$ cat src/rtl/dataflow_pkg.sv
// Shared sizing helpers for the dataflow elastic buffer and its storage.
// Pure constant functions; no logic, no latency, no flow control.
// Imported by every dataflow_fifo file so pointer/count widths agree.
package dataflow_pkg;

    // An index needs at least one bit even when DEPTH is 1.
    function automatic int ptr_width(input int depth);
        return (depth <= 1) ? 1 : $clog2(depth);
    endfunction

    function automatic int count_width(input int depth);
        return $clog2(depth + 1);
    endfunction

endpackage

$ cat src/rtl/dataflow_fifo_mem.sv
// DEPTH x WIDTH register array: one synchronous write port, one async read port.
// Latency: written data readable the cycle after the write edge.
// Backpressure: none; the caller only writes free entries.
module dataflow_fifo_mem
    import dataflow_pkg::*;
#(
    parameter int WIDTH = 32,
    parameter int DEPTH = 2
) (
    input  logic                          clk,
    input  logic                          wr_en,
    input  logic [ptr_width(DEPTH)-1:0]   wr_addr,
    input  logic [WIDTH-1:0]              wr_data,
    input  logic [ptr_width(DEPTH)-1:0]   rd_addr,
    output logic [WIDTH-1:0]              rd_data
);

    logic [WIDTH-1:0] mem_q [DEPTH];

    // Contents are deliberately not reset so this can become a RAM macro.
    always_ff @(posedge clk) begin
        if (wr_en) begin
            mem_q[wr_addr] <= wr_data;
        end
    end

    assign rd_data = mem_q[rd_addr];

endmodule

$ cat src/rtl/dataflow_fifo.sv
// Elastic valid/ready buffer re-timing an arithmetic operator's result stream.
// Latency: 1 cycle minimum; 0 cycles when BYPASS=1 and the buffer is empty.
// Backpressure: in_ready depends only on occupancy, never on out_ready.
module dataflow_fifo
    import dataflow_pkg::*;
#(
    parameter int WIDTH  = 32,
    parameter int DEPTH  = 2,
    parameter int BYPASS = 0
) (
    input  logic                            clk,
    input  logic                            rst,
    input  logic                            in_valid,
    output logic                            in_ready,
    input  logic [WIDTH-1:0]                in_data,
    output logic                            out_valid,
    input  logic                            out_ready,
    output logic [WIDTH-1:0]                out_data,
    output logic [count_width(DEPTH)-1:0]   count
);

    localparam int PW = ptr_width(DEPTH);
    localparam int CW = count_width(DEPTH);

    if (DEPTH < 1 || (BYPASS != 0 && BYPASS != 1)) begin : g_param_check
        $error("dataflow_fifo: DEPTH must be >= 1 and BYPASS must be 0 or 1");
    end

    logic [PW-1:0]    head_q, head_d;
    logic [PW-1:0]    tail_q, tail_d;
    logic [CW-1:0]    count_q, count_d;
    logic             full, empty;
    logic             push, pop, bypass, store, drain;
    logic [WIDTH-1:0] rd_data;

    // Explicit wrap keeps non-power-of-two depths correct.
    function automatic logic [PW-1:0] ptr_inc(input logic [PW-1:0] p);
        return (p == PW'(DEPTH - 1)) ? '0 : p + PW'(1);
    endfunction

    assign full      = (count_q == CW'(DEPTH));
    assign empty     = (count_q == '0);
    assign in_ready  = !rst && !full;
    assign out_valid = !rst && (!empty || (BYPASS == 1 && in_valid));
    assign out_data  = empty ? in_data : rd_data;
    assign count     = count_q;

    assign push   = in_valid && in_ready;
    assign pop    = out_valid && out_ready;
    // A token consumed while empty went straight through and never touches storage.
    assign bypass = (BYPASS == 1) && empty && pop;
    assign store  = push && !bypass;
    assign drain  = pop && !empty;

    always_comb begin
        head_d  = head_q;
        tail_d  = tail_q;
        count_d = count_q;
        if (rst) begin
            head_d  = '0;
            tail_d  = '0;
            count_d = '0;
        end else begin
            if (store) tail_d = ptr_inc(tail_q);
            if (drain) head_d = ptr_inc(head_q);
            case ({store, drain})
                2'b10:   count_d = count_q + CW'(1);
                2'b01:   count_d = count_q - CW'(1);
                default: count_d = count_q;
            endcase
        end
    end

    always_ff @(posedge clk) begin
        head_q  <= head_d;
        tail_q  <= tail_d;
        count_q <= count_d;
    end

    dataflow_fifo_mem #(
        .WIDTH (WIDTH),
        .DEPTH (DEPTH)
    ) u_mem (
        .clk     (clk),
        .wr_en   (store),
        .wr_addr (tail_q),
        .wr_data (in_data),
        .rd_addr (head_q),
        .rd_data (rd_data)
    );

    a_count_bound: assert property (@(posedge clk) disable iff (rst)
        count_q <= CW'(DEPTH));

    a_stall_stable: assert property (@(posedge clk) disable iff (rst)
        (out_valid && !out_ready && !empty) |=> $stable(out_data));

    a_no_empty_pop: assert property (@(posedge clk) disable iff (rst)
        (pop && empty) |-> (BYPASS == 1));

endmodule

$ cat config.mk
export PLATFORM = asap7
export DESIGN_NAME = dataflow_fifo
export DESIGN_NICKNAME = d
export VERILOG_FILES = /design/src/rtl/dataflow_pkg.sv /design/src/rtl/dataflow_fifo_mem.sv /design/src/rtl/dataflow_fifo.sv
export SDC_FILE = /design/constraint.sdc
export NUM_CORES = 1
export LEC_CHECK = 0
export BUFFER_PORTS_ARGS = -buffer_cell BUFx3_ASAP7_75t_R
export CAP_MARGIN = 30
export CORE_MARGIN = 0.5
export CORE_UTILIZATION = 52
export CORNER = TC
export CTS_BUF_LIST = BUFx4_ASAP7_75t_R BUFx8_ASAP7_75t_R
export DETAILED_ROUTE_END_ITERATION = 8
export HOLD_SLACK_MARGIN = 15.0
export MAX_ROUTING_LAYER = M5
export PLACE_DENSITY = 0.84
export SYNTH_ARGS = -nofsm -noshare
export SYNTH_HDL_FRONTEND = slang
export SYNTH_HIERARCHICAL = 1
export SYNTH_MINIMUM_KEEP_SIZE = 0
export SYNTH_SLANG_ARGS = --single-unit
$ cat constraint.sdc
# times in ps, capacitances in fF
create_clock -name clk -period 270 [get_ports clk]
set_input_delay 54 -clock clk [delete_from_list [all_inputs] [get_ports clk]]
set_output_delay 54 -clock clk [all_outputs]
set_load 10 [all_outputs]
==> run metrics, run 1 <==
Nets 571; Slew @ Worst Pin 47.6 ps; clock-pin slew on the worst setup and hold paths 23 ps; TritonCTS Buffers 9; total power draw 1160 µW; TritonCTS Sinks 68; Routed Antenna Nets 0; Cells after Synth 422; CP cell instances INVx2 -> BUFx6f -> NAND2x1 -> OA21x2 -> AO21x2 -> BUFx6f; Antenna diodes 0; RSZ-0062 raised after global routing true; CP max FO 16; drt total wl 1.06 mm; Chip Width 10.9 µm; most frequent CP cell BUFx6f; Max IR drop VDD 5.43 mV; Rows 36; crit start category flip-flop; status complete, but fails checks; Cell variety after synth 21; worst clock skew 3.31 ps; grt total ovfl 0; vias in the first global route 3936; Clk Latency, worst-skew pair 62 ps; H-tree depth 3; synth warn 33; All-Layer GR Usage 14.2%; I/O Buffers 71; CTS Buffer Depth 2; area grow syn2layout 30.5%; die area 119 µm²; PD cells 17400 nW/µm²; HP Class in -> reg; largest net degree at the start of global routing 32; Synth Register Bits 68; max-slew violations 0; DRC 0; Setup crit end kind output port; count of final hold-check violations 0; Leakage 0.0634 µW; failing checks negative setup slack; synthesized area per cell 0.121 µm²; crit path time final 316 ps; final std cells w/o fill 612; Crit path arrival time 262 ps; router iterations before antenna repair 4; post-synth top area share 38.8%; DR vias 4039; ratio of cells with drive above 1 in the final layout 48.7%; DR WL/cell 1.73 µm; CTS tree built; # setup viols final 34; first-iteration detailed-routing DRC count 47; relative slew slack 85.1%; clock root buffer BUFx4; die extent in y 10.9 µm; fin crit share 117%; post-DP HPWL 676 µm; Max Cap Viol 0; Cell Area, Synth 51.1 µm²; I/O pin cnt 72; GPL Wtd Cong 0.556; Max Freq 3170 MHz; slowest cell on the critical path DFFHQNx1; CP Data Required Time 216 ps; Vias/cell 6.60; Syn Nets 458; final setup margin -45.7 ps; first-pass GRT wire length 1.73 mm; sequential-to-total area share from yosys stat 38.8%; Initial Util 53.5%; layout filler cell count 453; dpl cells 554; core area 95.5 µm²; Crit path largest cell delay 61 ps; cell taking the most area after synthesis DFFHQNx1; critical path class reg -> out; Hold WS 27.5 ps; Area contributors post-synth DFFHQNx1 39%, AO21x1 12%, AND3x1 11%, OA21x2 6.8%, NAND2x1 5.8%
Yosys cell counts, drive strengths merged:
library cell  number
AND2               7
NOR2              33
AO221              1
OA21              34
AND3              66
NAND2             35
INV               39
OR3                1
AO21              98
XNOR2              1
OA211              1
AOI21              2
DFFHQN            68
BUF               36
critical path, delay by kind of cell, from the launching register on:
kind / cells / cell delay [ps]
flip-flops: 1 / 61
AO/OA/AOI/OAI: 2 / 45
AND/OR/NAND/NOR: 1 / 15
buffers and inverters: 3 / 76
report_power, final:
group,switching [µW],internal [µW],total (µW)
Clock,112,81.3,193
Combinational,229,251,480
Sequential,51.9,433,485
Total,393,765,1160
registers in the layout, summed over array words and instances, names as in the netlist:
signal / count
head_q: 1
u_mem/mem_q: 64
tail_q: 1
count: 2
cell usage in the layout (no fill, tap or decap), drive strengths merged:
| cell type | synthesis | routed |
|---|---|---|
| OA21 | 34 | 34 |
| AOI21 | 2 | 2 |
| AND2 | 7 | 7 |
| XNOR2 | 1 | 1 |
| BUF | 36 | 148 |
| AND3 | 66 | 66 |
| AO221 | 1 | 1 |
| INV | 39 | 45 |
| NAND2 | 35 | 35 |
| OA211 | 1 | 1 |
| AO21 | 98 | 98 |
| OR3 | 1 | 1 |
| DFFHQN | 68 | 68 |
| NOR2 | 33 | 33 |
kinds of logic after synthesis:
kind of cell / after synthesis / synth area share [%]
xor+xnor: 1 / 0.343
flops: 68 / 38.8
buf+inv: 75 / 10.7
simple gates: 142 / 24.8
compound gates: 136 / 25.3
final cells by class:
class	count	area, µm²	area share [%]
clock inverters	6	0.467	0.700
multi-input cells	279	26.4	39.7
well taps	72	2.10	3.15
clock buffers	10	1.09	1.64
flip-flops and latches	68	19.8	29.8
inverters	39	1.79	2.69
repair buffers	138	14.9	22.4
repair_timing:
item | CTS | global route
pin swaps | 3 | 7
cloned | 2 | 1
setup buffers | 4 | 3
hold buffers | 21 | 11
resized for setup | 68 | 24
hold endpoints to repair | 21 | 11
setup endpoints to repair | 35 | 59
routing by layer:
metal	track usage, %	vias to the layer above	wire, µm	share of wire [%]
M6	-	0	0	0
M5	3.40	0	32	3.0
M1	-	1624	-	-
M4	3.08	55	91	8.6
M7	-	-	0	0
M2	24.2	2104	397	38
M3	22.6	256	536	51
stage by stage:
stage               instance area, µm²  setup TNS [ps]  utilization [%]  setup WS, ps
floorplan                         51.6               0                -          3.79
global placement                  59.0               0             61.7          18.2
detailed placement                59.0               0             61.7          16.4
CTS                               64.7           -1336             67.7         -46.4
global route                      66.6           -1718             69.7         -54.9
finish                            66.6           -1410             69.7         -45.7
path summary, 6_finish.rpt:
kind / from / depth (start not counted) / slack [ps] / to
worst max-delay path: head_q$_SDFFE_PP0P_ / 6 / -46 / out_data[20]
worst min-delay path: out_ready / 3 / 27 / count[1]$_SDFFE_PP0P_
worst max register to register: count[0]$_SDFFE_PP0P_ / 7 / 11 / u_mem/mem_q[1][4]$_DFFE_PP_
worst min register to register: u_mem/mem_q[0][18]$_DFFE_PP_ / 2 / 66 / u_mem/mem_q[0][18]$_DFFE_PP_
Note: power is estimated with default switching activity, not from simulation.
==> run 2: changes to the inputs <==
- CTS_BUF_LIST: BUFx4_ASAP7_75t_R BUFx8_ASAP7_75t_R -> BUFx8_ASAP7_75t_R
- SYNTH_HIERARCHICAL: 1 -> default
- SYNTH_MINIMUM_KEEP_SIZE: 0 -> default
==> run metrics, run 2 <==
design internal power 718 µW (-6.2%); Rows 35 (-2.8%); TritonCTS Buffers 9 (unchanged); relative slew slack 71.4% (-14 points); grt total ovfl 0 (unchanged); clock root buffer BUFx8; postcts setup bufs 0 (-4); Clk network pwr share 23.7% (+7.0 points); HP Class in -> reg; dpl cells 545 (-1.6%); layout filler cell count 499 (+10%); I/O Buffers 71 (unchanged); depth of the most critical reg-to-reg path 6 (-1); All-Layer GR Usage 13.2% (-1.0 points); CP Data Required Time 216 ps (about the same); RR Startpoint count[0]$_SDFFE_PP0P_; area grow syn2layout 23.9%; FFs w/ async S/R, synth 0% (unchanged); first-pass GRT wire length 1.51 mm (-13%); Post-Place Worst Slack 10.4 ps (-6.05 ps); CP max FO 35 (+19); Sw Ratio 32.5% (-1.4 points); count of final hold-check violations 0 (unchanged); Initial Util 54.1% (+0.63 points); clock-pin slew on the worst setup and hold paths 15 ps (-8 ps); Setup crit end kind output port; Routed Antenna Nets 0 (unchanged); status complete, but fails checks; crit start category flip-flop; reg-to-reg endpoint tail_q$_SDFFE_PP0P_; Cells after Synth 421 (-0.24%); Antenna diodes 0 (unchanged); vias in the first global route 3554 (-9.7%); Synth Register Bits 69 (+1.5%); fin crit share 120% (+2.8 points); DRC 0 (unchanged); # setup viols final 32 (-5.9%); RSZ-0062 raised after global routing true; final std cells w/o fill 562 (-8.2%); final setup margin -53.2 ps (-7.59 ps); core area 91.3 µm² (-4.4%); synth warn 1 (-97%); Clk Latency, worst-skew pair 52 ps (-10 ps); GPL Wtd Cong 0.543 (-2.3%); cell taking the most area after synthesis DFFHQNx1; Leakage 0.0569 µW (-10%); Nets 523 (-8.4%); NetSw 346 µW (-12%); max reg flops 64 (unchanged); Cell Area, Synth 49.4 µm² (-3.3%); Syn Nets 457 (-0.22%); Vias/cell 6.71 (+1.7%); Seq pwr share 41.2% (-0.6 points); worst clock skew 2.32 ps (-0.985 ps); critical path class reg -> out; largest net degree at the start of global routing 42 (+31%); Max Cap Viol 0 (unchanged); post-synth top area share 40.7% (+1.9 points); max-slew violations 0 (unchanged); sequential-to-total area share from yosys stat 40.7% (+1.9 points); Post-synth top flop DFFHQNx1; DR vias 3771 (-6.6%); router iterations before antenna repair 4 (unchanged); H-tree depth 3 (unchanged); synthesized area per cell 0.117 µm² (-3.0%); Hold Path Stages 2 (-1); setup TNS -1441 ps (-30.9 ps); Max IR drop VDD 5.34 mV (-1.8%); Cell variety after synth 19 (-9.5%); die area 115 µm² (-3.0%); Max Freq 3090 MHz (-2.3%); post-layout util 67.0% (-2.7 points); first-iteration detailed-routing DRC count 157 (+230%); Gate power share 35.1% (-6.4 points); Crit path arrival time 269 ps (+8 ps); Area contributors post-synth DFFHQNx1 41%, AO21x1 15%, AND3x1 12%, OA211x2 8.3%, NAND2x1 6.6%; die extent in y 10.7 µm (-1.5%); Chip Width 10.7 µm (-1.5%); ratio of cells with drive above 1 in the final layout 38.8% (-9.9 points); crit path time final 323 ps (+7.59 ps); Slew @ Worst Pin 91.5 ps (+43.9 ps); R2R setup slack 29 ps (+18 ps); I/O pin cnt 72 (unchanged); TritonCTS Sinks 69 (+1.5%); PD cells 17400 nW/µm² (about the same); Biggest register u_mem.mem_q; total power draw 1060 µW (-8.1%); hold endpoint u_mem.mem_q[0][6]$_DFFE_PP_; CTS Buffer Depth 2 (unchanged); failing checks negative setup slack; DR WL/cell 1.67 µm (-3.1%); CTS tree built; drt total wl 941 µm (-11%); most frequent cell after synthesis AO21x1; most frequent cells in the layout 68 x INVx1, 68 x DFFHQNx1, 67 x AND3x1, 55 x AO21x1, 48 x BUFx3; HP Start in_data[6]; Synth top cells by count 84 x AO21x1, 69 x DFFHQNx1, 68 x INVx1; post-DP HPWL 613 µm (-9.4%)
-- run 2: cells by family after synthesis --
kind of cell | synth area share, %
buffers and inverters | 12.8
and+or+nand+nor | 20.0
AOI/OAI and AO/OA | 26.5
DFF | 40.7
-- run 2: per-stage QoR --
| stage | area [µm²] | hold slack [ps] |
|---|---|---|
| finish | 61.2 | 26.0 |
| global route | 61.2 | 24.1 |
| CTS | 59.2 | 25.0 |
| detailed placement | 56.7 | 64.5 |
| global placement | 56.7 | 63.2 |
| floorplan | 49.8 | 51.2 |
-- run 2: per-layer routing --
metal / wire length [µm] / global-route usage [%] / part of all wire [%]
M7: 0 / - / 0
M6: 0 / - / 0
M5: 35 / 3.68 / 3.7
M4: 75 / 2.62 / 8.0
M3: 466 / 20.6 / 50
M2: 363 / 22.7 / 39
-- run 2: how the worst max path moves through the flow --
stage,from,to,cells after the start
after detailed placement,flip-flop,out_data[15],5
after floorplan,flip-flop,out_data[10],5
after CTS,flip-flop,out_data[15],5
after global placement,flip-flop,out_data[6],5
after global routing,flip-flop,out_data[15],5
final,flip-flop,out_data[15],5
-- run 2: repair_timing --
| action | 4_1_cts | 5_1_grt |
|---|---|---|
| hold buffers | 1 | 0 |
| hold endpoints to repair | 1 | 0 |
| endpoints found under the setup margin | 33 | 33 |
| resized for setup | 4 | 68 |
| pin swaps | 0 | 1 |
-- run 2: area by class of cell --
class / instances / area [µm²] / area share, %
clock buffer: 10 / 1.75 / 2.86
clock inverter: 6 / 0.452 / 0.738
inverter: 70 / 3.12 / 5.10
multi-input combinational: 248 / 23.4 / 38.2
sequential: 69 / 20.1 / 32.9
tap: 70 / 2.04 / 3.33
timing repair buffer: 89 / 10.3 / 16.8
-- run 2: power by group through the flow --
stage | Clock [µW] | Sequential [µW] | Combinational [µW]
after floorplan | 0 | 445 | 281
after global placement | 0 | 448 | 339
after detailed placement | 0 | 448 | 343
after CTS | 252 | 439 | 346
after global routing | 262 | 442 | 387
final | 252 | 439 | 373
-- run 2: critical path, stage by stage (launching register included) --
cell	delay (ps)
DFFHQNx2	71
BUFx12f	30
NAND2x1	13
OA211x2	39
AO21x2	27
BUFx6f	23
